[config.mk]
export PLATFORM = ihp-sg13g2
export DESIGN_NAME = msp430_per_mailbox
export DESIGN_NICKNAME = d
export VERILOG_FILES = /design/src/rtl/msp430_mailbox_pkg.sv /design/src/rtl/msp430_mailbox_fifo.sv /design/src/rtl/msp430_per_mailbox.sv
export SDC_FILE = /design/constraint.sdc
export NUM_CORES = 1
export LEC_CHECK = 0
export ABC_AREA = 0
export BUFFER_PORTS_ARGS = -buffer_cell sg13g2_buf_2
export CORE_MARGIN = 20
export CORE_UTILIZATION = 59
export CTS_BUF_LIST = sg13g2_buf_4 sg13g2_buf_8
export CTS_CLUSTER_DIAMETER = 60
export DETAILED_ROUTE_END_ITERATION = 12
export PLACE_DENSITY = 0.83
export SYNTH_ARGS = -nofsm -noshare
export SYNTH_HDL_FRONTEND = slang
export SYNTH_SLANG_ARGS = --single-unit
[constraint.sdc]
create_clock -name mclk -period 1.6 [get_ports mclk]
set_input_delay 0.16 -clock mclk [delete_from_list [all_inputs] [get_ports mclk]]
set_output_delay 0.16 -clock mclk [all_outputs]
set_load 0.01 [all_outputs]
[src/rtl/msp430_mailbox_pkg.sv]
// Shared definitions for the MSP430 peripheral mailbox.
// Register map indices, CTRL/STATUS bit positions, sizing helper.
package msp430_mailbox_pkg;

  localparam logic [1:0] REG_CTRL   = 2'd0;
  localparam logic [1:0] REG_STATUS = 2'd1;
  localparam logic [1:0] REG_TXDATA = 2'd2;
  localparam logic [1:0] REG_RXDATA = 2'd3;

  localparam int CTRL_TX_EN = 0;
  localparam int CTRL_RX_IE = 1;
  localparam int CTRL_TX_IE = 2;
  localparam int CTRL_FLUSH = 3;

  localparam int ST_RX_NEMPTY = 0;
  localparam int ST_RX_FULL   = 1;
  localparam int ST_TX_EMPTY  = 2;
  localparam int ST_TX_FULL   = 3;
  localparam int ST_TX_OVF    = 4;
  localparam int ST_RX_UNF    = 5;
  localparam int ST_TXCNT_LSB = 8;
  localparam int ST_RXCNT_LSB = 12;

  // count must hold 0..depth inclusive
  function automatic int cnt_w(input int depth);
    return $clog2(depth + 1);
  endfunction

endpackage

[src/rtl/msp430_mailbox_fifo.sv]
// Power-of-two word FIFO with head output and flush.
// Push when full and pop when empty are ignored.
module msp430_mailbox_fifo
  import msp430_mailbox_pkg::*;
#(
  parameter int DEPTH = 4,
  parameter int DW    = 16,
  localparam int PW   = $clog2(DEPTH),
  localparam int CW   = cnt_w(DEPTH)
) (
  input  logic          clk,
  input  logic          rst_n,
  input  logic          push,
  input  logic          pop,
  input  logic          flush,
  input  logic [DW-1:0] din,
  output logic [DW-1:0] dout,
  output logic          full,
  output logic          empty,
  output logic [CW-1:0] count
);

  logic [DW-1:0] mem_q [DEPTH];
  logic [PW-1:0] wp_q, rp_q;
  logic [CW-1:0] cnt_q, cnt_d;
  logic          push_ok, pop_ok;

  assign full    = (cnt_q == CW'(DEPTH));
  assign empty   = (cnt_q == '0);
  assign count   = cnt_q;
  assign dout    = mem_q[rp_q];
  assign push_ok = push & ~full;
  assign pop_ok  = pop & ~empty;

  always_comb begin
    cnt_d = cnt_q;
    if (flush)
      cnt_d = '0;
    else if (push_ok & ~pop_ok)
      cnt_d = cnt_q + CW'(1);
    else if (pop_ok & ~push_ok)
      cnt_d = cnt_q - CW'(1);
  end

  always_ff @(posedge clk or negedge rst_n) begin
    if (!rst_n) begin
      for (int i = 0; i < DEPTH; i++)
        mem_q[i] <= '0;
      wp_q  <= '0;
      rp_q  <= '0;
      cnt_q <= '0;
    end else begin
      cnt_q <= cnt_d;
      if (flush) begin
        wp_q <= '0;
        rp_q <= '0;
      end else begin
        if (push_ok) begin
          mem_q[wp_q] <= din;
          wp_q        <= wp_q + PW'(1);
        end
        if (pop_ok)
          rp_q <= rp_q + PW'(1);
      end
    end
  end

endmodule

[src/rtl/msp430_per_mailbox.sv]
// MSP430 peripheral-bus word mailbox: CPU<->stream TX/RX FIFOs.
// Four word registers: CTRL, STATUS, TXDATA, RXDATA.
module msp430_per_mailbox
  import msp430_mailbox_pkg::*;
#(
  parameter logic [14:0] BASE_ADDR = 15'h0190,
  parameter int          DEPTH     = 4,
  parameter int          DW        = 16
) (
  input  logic        mclk,
  input  logic        reset_n,
  input  logic [13:0] per_addr,
  input  logic [15:0] per_din,
  input  logic [1:0]  per_we,
  input  logic        per_en,
  output logic [15:0] per_dout,
  output logic [15:0] tx_data,
  output logic        tx_valid,
  input  logic        tx_ready,
  input  logic [15:0] rx_data,
  input  logic        rx_valid,
  output logic        rx_ready,
  output logic        irq
);

  localparam int CW = cnt_w(DEPTH);

  logic          sel, wr, rd;
  logic [1:0]    idx;
  logic [2:0]    ctrl_q, ctrl_d;
  logic          ovf_q, ovf_d;
  logic          unf_q, unf_d;
  logic          irq_q;
  logic          flush;

  logic          tx_push, tx_pop, tx_full, tx_empty;
  logic [DW-1:0] tx_din, tx_head;
  logic [CW-1:0] tx_cnt;
  logic          rx_push, rx_pop, rx_full, rx_empty;
  logic [DW-1:0] rx_head;
  logic [CW-1:0] rx_cnt;
  logic [15:0]   status, rdata;

  assign sel = per_en & (per_addr[13:2] == BASE_ADDR[14:3]);
  assign idx = per_addr[1:0];
  assign wr  = sel & (|per_we);
  assign rd  = sel & ~(|per_we);

  assign flush = wr & (idx == REG_CTRL) & per_we[0]
               & per_din[CTRL_FLUSH];

  assign tx_push  = wr & (idx == REG_TXDATA);
  assign tx_din   = {per_we[1] ? per_din[15:8] : 8'h00,
                     per_we[0] ? per_din[7:0]  : 8'h00};
  assign tx_valid = ctrl_q[CTRL_TX_EN] & ~tx_empty;
  assign tx_pop   = tx_valid & tx_ready;
  assign tx_data  = tx_head;

  assign rx_ready = ~rx_full;
  assign rx_push  = rx_valid & rx_ready;
  assign rx_pop   = rd & (idx == REG_RXDATA);

  assign irq = irq_q;

  msp430_mailbox_fifo #(.DEPTH(DEPTH), .DW(DW)) u_tx (
    .clk   (mclk),
    .rst_n (reset_n),
    .push  (tx_push),
    .pop   (tx_pop),
    .flush (flush),
    .din   (tx_din),
    .dout  (tx_head),
    .full  (tx_full),
    .empty (tx_empty),
    .count (tx_cnt)
  );

  msp430_mailbox_fifo #(.DEPTH(DEPTH), .DW(DW)) u_rx (
    .clk   (mclk),
    .rst_n (reset_n),
    .push  (rx_push),
    .pop   (rx_pop),
    .flush (flush),
    .din   (rx_data),
    .dout  (rx_head),
    .full  (rx_full),
    .empty (rx_empty),
    .count (rx_cnt)
  );

  // a new overflow/underflow wins over a same-cycle clear
  always_comb begin
    ctrl_d = ctrl_q;
    ovf_d  = ovf_q;
    unf_d  = unf_q;
    if (wr && idx == REG_CTRL && per_we[0])
      ctrl_d = per_din[2:0];
    if (wr && idx == REG_STATUS && per_we[0]) begin
      if (per_din[ST_TX_OVF]) ovf_d = 1'b0;
      if (per_din[ST_RX_UNF]) unf_d = 1'b0;
    end
    if (tx_push & tx_full)  ovf_d = 1'b1;
    if (rx_pop & rx_empty)  unf_d = 1'b1;
  end

  always_comb begin
    status = '0;
    status[ST_RX_NEMPTY] = ~rx_empty;
    status[ST_RX_FULL]   = rx_full;
    status[ST_TX_EMPTY]  = tx_empty;
    status[ST_TX_FULL]   = tx_full;
    status[ST_TX_OVF]    = ovf_q;
    status[ST_RX_UNF]    = unf_q;
    status[ST_TXCNT_LSB +: 4] = 4'(tx_cnt);
    status[ST_RXCNT_LSB +: 4] = 4'(rx_cnt);
  end

  always_comb begin
    rdata = '0;
    unique case (1'b1)
      (idx == REG_CTRL):   rdata = {13'b0, ctrl_q};
      (idx == REG_STATUS): rdata = status;
      (idx == REG_TXDATA): rdata = '0;
      (idx == REG_RXDATA): rdata = rx_empty ? '0 : rx_head;
    endcase
    per_dout = rd ? rdata : '0;
  end

  always_ff @(posedge mclk or negedge reset_n) begin
    if (!reset_n) begin
      ctrl_q <= '0;
      ovf_q  <= 1'b0;
      unf_q  <= 1'b0;
      irq_q  <= 1'b0;
    end else begin
      ctrl_q <= ctrl_d;
      ovf_q  <= ovf_d;
      unf_q  <= unf_d;
      irq_q  <= (ctrl_q[CTRL_RX_IE] & ~rx_empty)
              | (ctrl_q[CTRL_TX_IE] & tx_empty);
    end
  end

endmodule

# [Word-level counts from Yosys, hierarchy flattened]
# Index checks and enable logic that the tools add are counted.
[totals] ff_bits=148 in_bits=53 out_inout_bits=35
[classes] n_eq_ne=6 n_mux=37 n_lt_le_gt_ge=6 n_reduce_logical=24 add_sub_neg=8 bitwise_logic=38
[ops] operator="64-bit bitwise mux" count=2
[ops] operator="16-bit two-way mux" count=8
[ops] operator="16-bit binary-select mux with 2-bit select" count=2
[ops] operator="16-bit demux with 2-bit select" count=2
[ops] operator="16-bit one-hot mux with 4 select lines" count=1
[ops] operator="1-bit bitwise AND" count=23
[ops] operator="3-bit two-way mux" count=6
[ops] operator="2-bit two-way mux" count=8
[ops] operator="8-bit two-way mux" count=2
[ops] operator="2-bit nonzero test" count=8
[ops] operator="12-bit by 6-bit == test with 1-bit output, second input constant" count=1
[ops] operator="3-bit >= comparator, second input constant" count=4
[ops] operator="2-bit inverter with 3-bit output" count=4
[ops] operator="1-bit inverter" count=10
[ops] operator="2-bit by 1-bit adder with 2-bit output, second input constant" count=4
[ops] operator="2-bit AND reduction" count=4
[ops] operator="3-bit by 1-bit adder with 3-bit output, second input constant" count=2
[ops] operator="3-bit == test, second input constant" count=2
[ops] operator="1-bit logical AND" count=6
[ops] operator="3-bit logical NOT" count=2
[ops] operator="3-bit by 1-bit less-than comparator with 1-bit output, second input constant" count=2
[ops] operator="1-bit two-way mux" count=6
[ops] operator="3-bit nonzero test" count=2
[ops] operator="3-bit by 1-bit subtractor with 3-bit output, second input constant" count=2
[ops] operator="other kinds (5)" count=6

# [Longest topological paths before layout]
# Gate-level depths: netlist of run 1.
[depth] ltp_word=10 depth_mapped=9

# [By module]
# Synthesis of run 1 repeated with hierarchy kept, for this count alone.
[hier_totals] hier_cells=521 hier_area_um2=13050.4
[modules_own_cells] module="msp430_mailbox_fifo (u_rx)" area_per_inst_um2=5947.6 seq_area_each_um2=3478.2 instances=1 cells_each=212
[modules_own_cells] module="msp430_mailbox_fifo (u_tx)" area_per_inst_um2=5904.1 seq_area_each_um2=3478.2 instances=1 cells_each=211
[modules_own_cells] module="msp430_per_mailbox" area_per_inst_um2=1198.8 seq_area_each_um2=293.9 instances=1 cells_each=98

# [Worst setup path before layout of run 1]
# OpenSTA, ideal clock, no wires.
[synth_path] kind="input to register" start="in per_addr[4]" end="reg u_rx.mem_q[10] (netlist bit)" path_buffers=4 arrival_time_ns=1.204 setup_ns=0.122 cell_stages=9 path_slack_ns=0.274 path_cell_list="or2_1 -> or4_1 -> buf_4 -> nor4_2 -> buf_8 -> or4_1 -> buf_8 -> buf_16 -> mux2_1"
[synth_via] elab_chain_cells=8
[synth_lines] item="from (decl)" line="msp430_per_mailbox.sv:12" rtl="input logic [13:0] per_addr,"
[synth_lines] item="12-bit by 6-bit == test with 1-bit output" line="msp430_per_mailbox.sv:44" rtl="assign sel = per_en & (per_addr[13:2] == BASE_ADDR[14:3]);"
[synth_lines] item="1-bit bitwise AND" line="msp430_per_mailbox.sv:44"
[synth_lines] item="1-bit bitwise AND" line="msp430_per_mailbox.sv:46" rtl="assign wr = sel & (|per_we);"
[synth_lines] item="1-bit bitwise AND (2 in a row)" line="msp430_per_mailbox.sv:49" rtl="assign flush = wr & (idx == REG_CTRL) & per_we[0]"
[synth_lines] item="1-bit bitwise AND" line="msp430_per_mailbox.sv:50" rtl="& per_din[CTRL_FLUSH];"
[synth_lines] item="1-bit inverter (no line)"
[synth_lines] item="2-bit AND reduction (no line)"
[synth_lines] item="to (signal, indexed assignment)" line="msp430_mailbox_fifo.sv:59" rtl="mem_q[wp_q] <= din;"
[synth_lines] item="to (decl)" line="msp430_mailbox_fifo.sv:23" rtl="logic [DW-1:0] mem_q [DEPTH];"
# Every way passes these cells.
# A chain may end at the register's enable or synchronous reset.

# [Final worst setup path of run 1]
[layout_path] start="reg u_rx.cnt_q[1], in the netlist u_rx.count[1]" end="out per_dout[8]"
[layout_via] elab_chain_cells=4
[layout_lines] item="from (decl)" line="msp430_mailbox_fifo.sv:25" rtl="logic [CW-1:0] cnt_q, cnt_d;"
[layout_lines] item="from (signal assigned)" line="msp430_mailbox_fifo.sv:53" rtl="cnt_q <= cnt_d;"
[layout_lines] item="3-bit logical NOT" line="msp430_mailbox_fifo.sv:29" rtl="assign empty = (cnt_q == '0);"
[layout_lines] item="16-bit two-way mux" line="msp430_per_mailbox.sv:124" rtl="(idx == REG_RXDATA): rdata = rx_empty ? '0 : rx_head;"
[layout_lines] item="16-bit one-hot mux with 4 select lines" line="msp430_per_mailbox.sv:120" rtl="unique case (1'b1)"
[layout_lines] item="16-bit two-way mux" line="msp430_per_mailbox.sv:126" rtl="per_dout = rd ? rdata : '0;"
[layout_lines] item="to (decl)" line="msp430_per_mailbox.sv:16" rtl="output logic [15:0] per_dout,"
# Every way passes these cells.

==> flow_summary.json, run 1 <==
{
  "critPathLaunchType": "register",
  "antenna_found_initial": 0,
  "rsz0062_at_grt": "true",
  "dp.cells": 728,
  "grt_max_degree": 17,
  "drc": 0,
  "track_usage_pct": 9.652,
  "slew_violations": 0,
  "synth_mux_area_share_pct": 18.90,
  "path_max_fanout": 7,
  "initial_core_util_pct": 61.39,
  "ant_nets": 0,
  "clock-sinks": 148,
  "finalCritPeriodShare_pct": 97.18,
  "net-switching-power_mw": 2.083,
  "synth_fp_nets": 655,
  "seqPwrFrac_pct": 57.3,
  "drtIter0Drc": 361,
  "syn_area_per_cell_um2": 21.72,
  "slew_headroom_pct": 84.83,
  "fin_cells": 795,
  "dieHeight_um": 188.9,
  "ir_drop_uv": 13520,
  "synth-xor-area-share_pct": 0.8879,
  "synth_top_area_share_pct": 55.44,
  "antenna_cells": 0,
  "yosysSeqAreaShare_pct": 55.44,
  "vias": 5397,
  "synth_warnings": 1,
  "taps": 0,
  "netlist_area_um2": 13080,
  "nets": 838,
  "r2r_setup_slack_ns": 0.17,
  "max_freq_mhz": 643.2,
  "via_per_inst": 6.789,
  "hold_viol_final": 0,
  "cts_made_buffers": 49,
  "setup-tns-final_ns": 0,
  "maxCapViolCount": 0,
  "coreArea_um2": 21300,
  "dp_hpwl_um": 18770,
  "rows": 38,
  "setup_viol": 0,
  "status": "finished, violations left",
  "drive_gt1_share_pct": 22.39,
  "area_delta_synth_final_pct": 16.79,
  "wl_um": 25660,
  "critical_path_class": "reg -> out",
  "yosys.area.top_type": "dfrbpq_1",
  "end_kind": "output pin",
  "synth_cell_types": 32,
  "cts_root_buffer": "buf_8",
  "grt_pass1_wl_um": 39470,
  "gp_congestion": 0.5075,
  "power_leakage_nw": 502.8,
  "cts_tree": "built",
  "fanout_violations": 1,
  "synth-seq-cells": 148,
  "synth_compound_area_share_pct": 6.809,
  "dr.pass1.iters": 4,
  "synth.area.top_cells": "dfrbpq_1 (55%), mux2_1 (9.6%), mux4_1 (9.3%), nand2_1 (5.3%), o21ai_1 (5.1%)",
  "cts_buffer_depth": 3,
  "post-route-util_pct": 71.69,
  "fin_crit_ns": 1.555,
  "synth_comb_area_leader": "multiplexers",
  "wire_per_inst_um": 32.27,
  "port_buffers": 87,
  "grt_pass1_vias": 5456,
  "whs_ns": 0.05747,
  "die_x_um": 188.9,
  "clock_skew_ns": 0.01296,
  "cp.required_ns": 1.44,
  "failed_checks": "fanout limit",
  "dieArea_um2": 35680,
  "top_level_ports": 88,
  "p_clk_share_pct": 30.2,
  "holdCritPathClass": "in -> reg",
  "grt_overflow": 0,
  "p_comb_share_pct": 12.5,
  "syn_inst": 602,
  "htree_levels": 5,
  "p_int_mw": 9.371,
  "tightest_slew_ns": 0.3805,
  "clk_latency_ns": 0.31,
  "worst_ep_arrival_time_ns": 1.39,
  "synth-simple-area-share_pct": 11.71,
  "path_clk_slew_ns": 0.03,
  "p_sw_share_pct": 18.19,
  "power_density_nw_per_um2": 750.0
}
[critical path: stages, from the launching register on]
cell	delay, ns
dfrbpq_2	0.19
buf_8	0.08
or3_1	0.09
nand4_1	0.11
nor3_1	0.11
buf_2	0.15
buf_4	0.14
a22oi_1	0.08
inv_1	0.05
buf_2	0.09
[cell families after synthesis]
family          Yosys count
xor+xnor                  8
buf+inv                  73
mux                     101
simple gates            177
compound gates           95
flops                   148
[layout make-up]
cell class,instances,area [µm²]
Sequential cell,148,7258
Fill cell,857,6031
Multi-Input combinational cell,381,5028
Timing Repair Buffer,180,1631
Clock buffer,49,1156
Inverter,25,136.1
Clock inverter,12,65.32
[cells in the mapped netlist, drive strengths merged]
cell	instances
or2	3
nor4	12
mux2	69
o21ai	73
xor2	2
dfrbpq	148
and2	6
or4	4
nor3	6
nand3	6
nand2b	7
inv	25
and3	4
nor2b	2
a22oi	12
a21o	2
nor2	21
nand2	97
a21oi	8
or3	3
buf	48
xnor2	6
mux4	32
nand3b	3
nand4	3
[per-stage QoR]
stage	setup WS (ns)	cell area, µm²	total power, mW
detailed placement	0.01525	13900	7.929
floorplan	0.2740	13080	7.644
finish	0.04515	15270	11.45
global route	-0.02867	15270	11.78
CTS	0.003451	15170	11.40
global placement	0.05812	13900	7.828
[final timing paths]
path / from / cells after the start / endpoint
max in group asynchronous: reset_n / 4 / u_rx.mem_q[34]
min in group asynchronous: reset_n / 2 / u_rx.mem_q[23]
setup / recovery: u_rx.count[1] / 9 / per_dout[8]
hold reg to reg: u_tx.mem_q[47] / 2 / u_tx.mem_q[47]
hold / removal: per_din[1] / 2 / ctrl_q[1]
setup reg to reg: u_rx.count[1] / 7 / u_rx.mem_q[42]
[metal layers]
layer / routed length, µm / vias up / GRT usage (%)
Metal1: - / 2645 / -
Metal2: 14530 / 2594 / 26.23
Metal3: 10210 / 158 / 13.60
Metal4: 917 / 0 / 0.2859
Metal5: 0 / - / 0
[registers in the layout, indices dropped and copies added, names as in the netlist, 2 cells and up]
signal / flops
ctrl_q: 3
u_tx.mem_q: 64
u_rx.count: 3
u_rx.mem_q: 64
u_tx.wp_q: 2
u_rx.rp_q: 2
u_tx.count: 3
u_rx.wp_q: 2
u_tx.rp_q: 2
[layout by cell type (no fill, tap or decap), types with 5 or more instances in the layout]
cell      synthesis  routed
dfrbpq_1        148     144
buf_2            14     102
nand2_1          95      93
o21ai_1          73      73
mux2_1           69      69
buf_1            16      65
buf_8             6      54
inv_1            25      37
mux4_1           32      32
nor2_1           20      20
a22oi_1          12      12
a21oi_1           8       8
buf_4             8       8
nand2b_1          7       7
nor4_1            8       7
nor3_1            6       6
and2_1            6       6
nand3_1           6       6
xnor2_1           6       6
nor4_2            4       5
[power by group through the flow]
stage	registers, mW	logic [mW]	clock network (mW)
6_report	6.57	1.43	3.46
2_1_floorplan	6.43	1.21	0
5_1_grt	6.62	1.52	3.63
3_5_place_dp	6.58	1.35	0
4_1_cts	6.56	1.38	3.46
3_3_place_gp	6.54	1.29	0
[timing repair]
action,CTS,global route
pin swaps,1,2
hold buffers,0,0
endpoints found under the setup margin,14,28
setup buffers,3,3
resized for setup,7,11
(Power assumes the default switching activity.)
==> run 2, diff against run 1 <==
--- a/config.mk
+++ b/config.mk
@@ -7,12 +7,16 @@
 export LEC_CHECK = 0
 export ABC_AREA = 0
 export BUFFER_PORTS_ARGS = -buffer_cell sg13g2_buf_2
+export CELL_PAD_IN_SITES_DETAIL_PLACEMENT = 0
+export CELL_PAD_IN_SITES_GLOBAL_PLACEMENT = 1
 export CORE_MARGIN = 20
-export CORE_UTILIZATION = 59
+export CORE_UTILIZATION = 50
 export CTS_BUF_LIST = sg13g2_buf_4 sg13g2_buf_8
 export CTS_CLUSTER_DIAMETER = 60
+export CTS_CLUSTER_SIZE = 7
 export DETAILED_ROUTE_END_ITERATION = 12
-export PLACE_DENSITY = 0.83
+export PLACE_DENSITY_LB_ADDON = 0.1
+export SLEW_MARGIN = 20
 export SYNTH_ARGS = -nofsm -noshare
 export SYNTH_HDL_FRONTEND = slang
 export SYNTH_SLANG_ARGS = --single-unit
==> run 2 against run 1 <==
Effect of this change:
- final cell count increased by 0.50%
- highest routed layer unchanged
- core utilization decreased by 12 points
- the flow still finishes with violations (fanout limit)
- via count decreased by 4.2%
- hold slack improved by 0.0093 ns
- register-to-register slack improved by 0.03 ns
- setup slack improved by 0.061 ns
- fmax increased by 4.1%
- global-route usage decreased by 1.3 points
- clock skew decreased by 0.0056 ns
- combinational power decreased by 3%
- non-clock buffer count increased by 4
==> flow_summary.json, run 2 (synthesized netlist as in run 1, its figures left out) <==
{
  "tightest_slew_ns": 0.2676,
  "slew_headroom_pct": 89.33,
  "nets": 842,
  "metal3WireLength_um": 11140,
  "area_delta_synth_final_pct": 16.43,
  "finalCritPeriodShare_pct": 93.35,
  "power_density_nw_per_um2": 746.1,
  "grt_pass1_wl_um": 39180,
  "ir_drop_uv": 11940,
  "critical_path_class": "reg -> out",
  "failed_checks": "fanout limit",
  "setup-tns-final_ns": 0,
  "ant_nets": 0,
  "seqPwrFrac_pct": 57.4,
  "setup_viol": 0,
  "rsz0062_at_grt": "true",
  "grt_pass1_vias": 5685,
  "cts_buffer_depth": 3,
  "dr.max_layer_used": "Metal4",
  "max_freq_mhz": 669.5,
  "dp_hpwl_um": 19140,
  "slew_violations": 0,
  "end_kind": "output pin",
  "clock_skew_ns": 0.007387,
  "path_clk_slew_ns": 0.03,
  "reg_top3": "u_rx.mem_q x64, u_tx.mem_q x64",
  "worst_ep_arrival_time_ns": 1.33,
  "drive_gt1_share_pct": 21.28,
  "die_x_um": 201.7,
  "cp.required_ns": 1.44,
  "power_mw": 11.36,
  "wl_um": 25010,
  "status": "finished, violations left",
  "rows": 42,
  "p_clk_share_pct": 30.5,
  "cts_made_buffers": 49,
  "power_leakage_nw": 748.6,
  "dr.pass1.iters": 4,
  "gp_congestion": 0.5408,
  "track_usage_pct": 8.304,
  "holdCritPathClass": "in -> reg",
  "drtIter0Drc": 280,
  "fanout_violations": 1,
  "maxCapViolCount": 0,
  "final_common_cell": "dfrbpq_1",
  "htree_levels": 5,
  "via_per_inst": 6.468,
  "taps": 0,
  "antenna_found_initial": 0,
  "metal4_length_um": 158,
  "nFillCells": 1308,
  "net-switching-power_mw": 2.021,
  "antenna_cells": 0,
  "drc": 0,
  "port_buffers": 87,
  "path_max_fanout": 6,
  "min_path_cells": 2,
  "r2r_cells": 7,
  "dp.cells": 735,
  "grt_max_degree": 17,
  "dieHeight_um": 201.7,
  "p_comb_share_pct": 12.1,
  "clock-sinks": 148,
  "fin_ws_ns": 0.1064,
  "p_int_mw": 9.339,
  "whs_ns": 0.06678,
  "grt_overflow": 0,
  "hold_viol_final": 0,
  "clk_latency_ns": 0.31,
  "vias": 5168,
  "pre_cts_slack_ns": 0.03760,
  "layout_common_cells": "dfrbpq_1 (144), buf_2 (102), nand2_1 (95), buf_1 (75), o21ai_1 (73)",
  "initial_core_util_pct": 51.08,
  "critPathLaunchType": "register",
  "cts_tree": "built",
  "wire_per_inst_um": 31.30,
  "cts_root_buffer": "buf_8",
  "wl_metal2_um": 13720,
  "dieArea_um2": 40700,
  "fin_crit_ns": 1.494,
  "p_sw_share_pct": 17.79,
  "top_level_ports": 88,
  "coreArea_um2": 25600,
  "fin_cells": 799
}
run 2: metal layers:
| layer | GRT usage [%] | vias up |
|---|---|---|
| Metal1 | - | 2664 |
| Metal2 | 20.91 | 2452 |
| Metal3 | 13.17 | 52 |
| Metal4 | 0 | 0 |
| Metal5 | 0 | - |
run 2: power groups by stage:
stage / Clock [mW] / Sequential [mW] / Combinational, mW
after floorplan: 0 / 6.43 / 1.21
after global placement: 0 / 6.55 / 1.34
after detailed placement: 0 / 6.57 / 1.37
after CTS: 3.48 / 6.53 / 1.39
after global routing: 3.65 / 6.59 / 1.49
final: 3.46 / 6.52 / 1.38
run 2: worst paths after layout:
check	startpoint	endpoint	slack, ns
max in group asynchronous	reset_n	u_tx.wp_q[1]	0.84
min	per_din[2]	ctrl_q[2]	0.07
min reg2reg	u_tx.mem_q[33]	u_tx.mem_q[33]	0.28
max reg2reg	u_rx.count[1]	u_rx.mem_q[42]	0.20
max	u_rx.count[0]	per_dout[0]	0.11
min in group asynchronous	reset_n	u_rx.mem_q[59]	0.29
run 2: layout make-up:
type,instances,area (µm²),share of cell area (%)
inverter,25,136.1,0.8937
timing repair buffer,184,1598,10.50
sequential,148,7258,47.66
clock buffer,49,1156,7.591
multi-input combinational,381,5013,32.92
clock inverter,12,65.32,0.4290
run 2: per-stage QoR:
stage	util [%]	area, µm²
2_1_floorplan	-	13080
3_5_place_dp	54.50	13950
3_3_place_gp	54.47	13950
5_1_grt	59.47	15230
6_report	59.47	15230
4_1_cts	59.35	15200
run 2: what timing repair did:
action                     4_1_cts  5_1_grt
setup buffers                    0        3
setup endpoints to repair       13       15
hold buffers                     0        0
gates resized for setup          6        3
pin swaps                        0        1
run 2: critical path: stages, from the launching register on:
cell      delay, ns
dfrbpq_2       0.22
or3_1          0.11
buf_1          0.12
nand3_1        0.10
nor4_1         0.25
a21o_1         0.14
buf_2          0.09
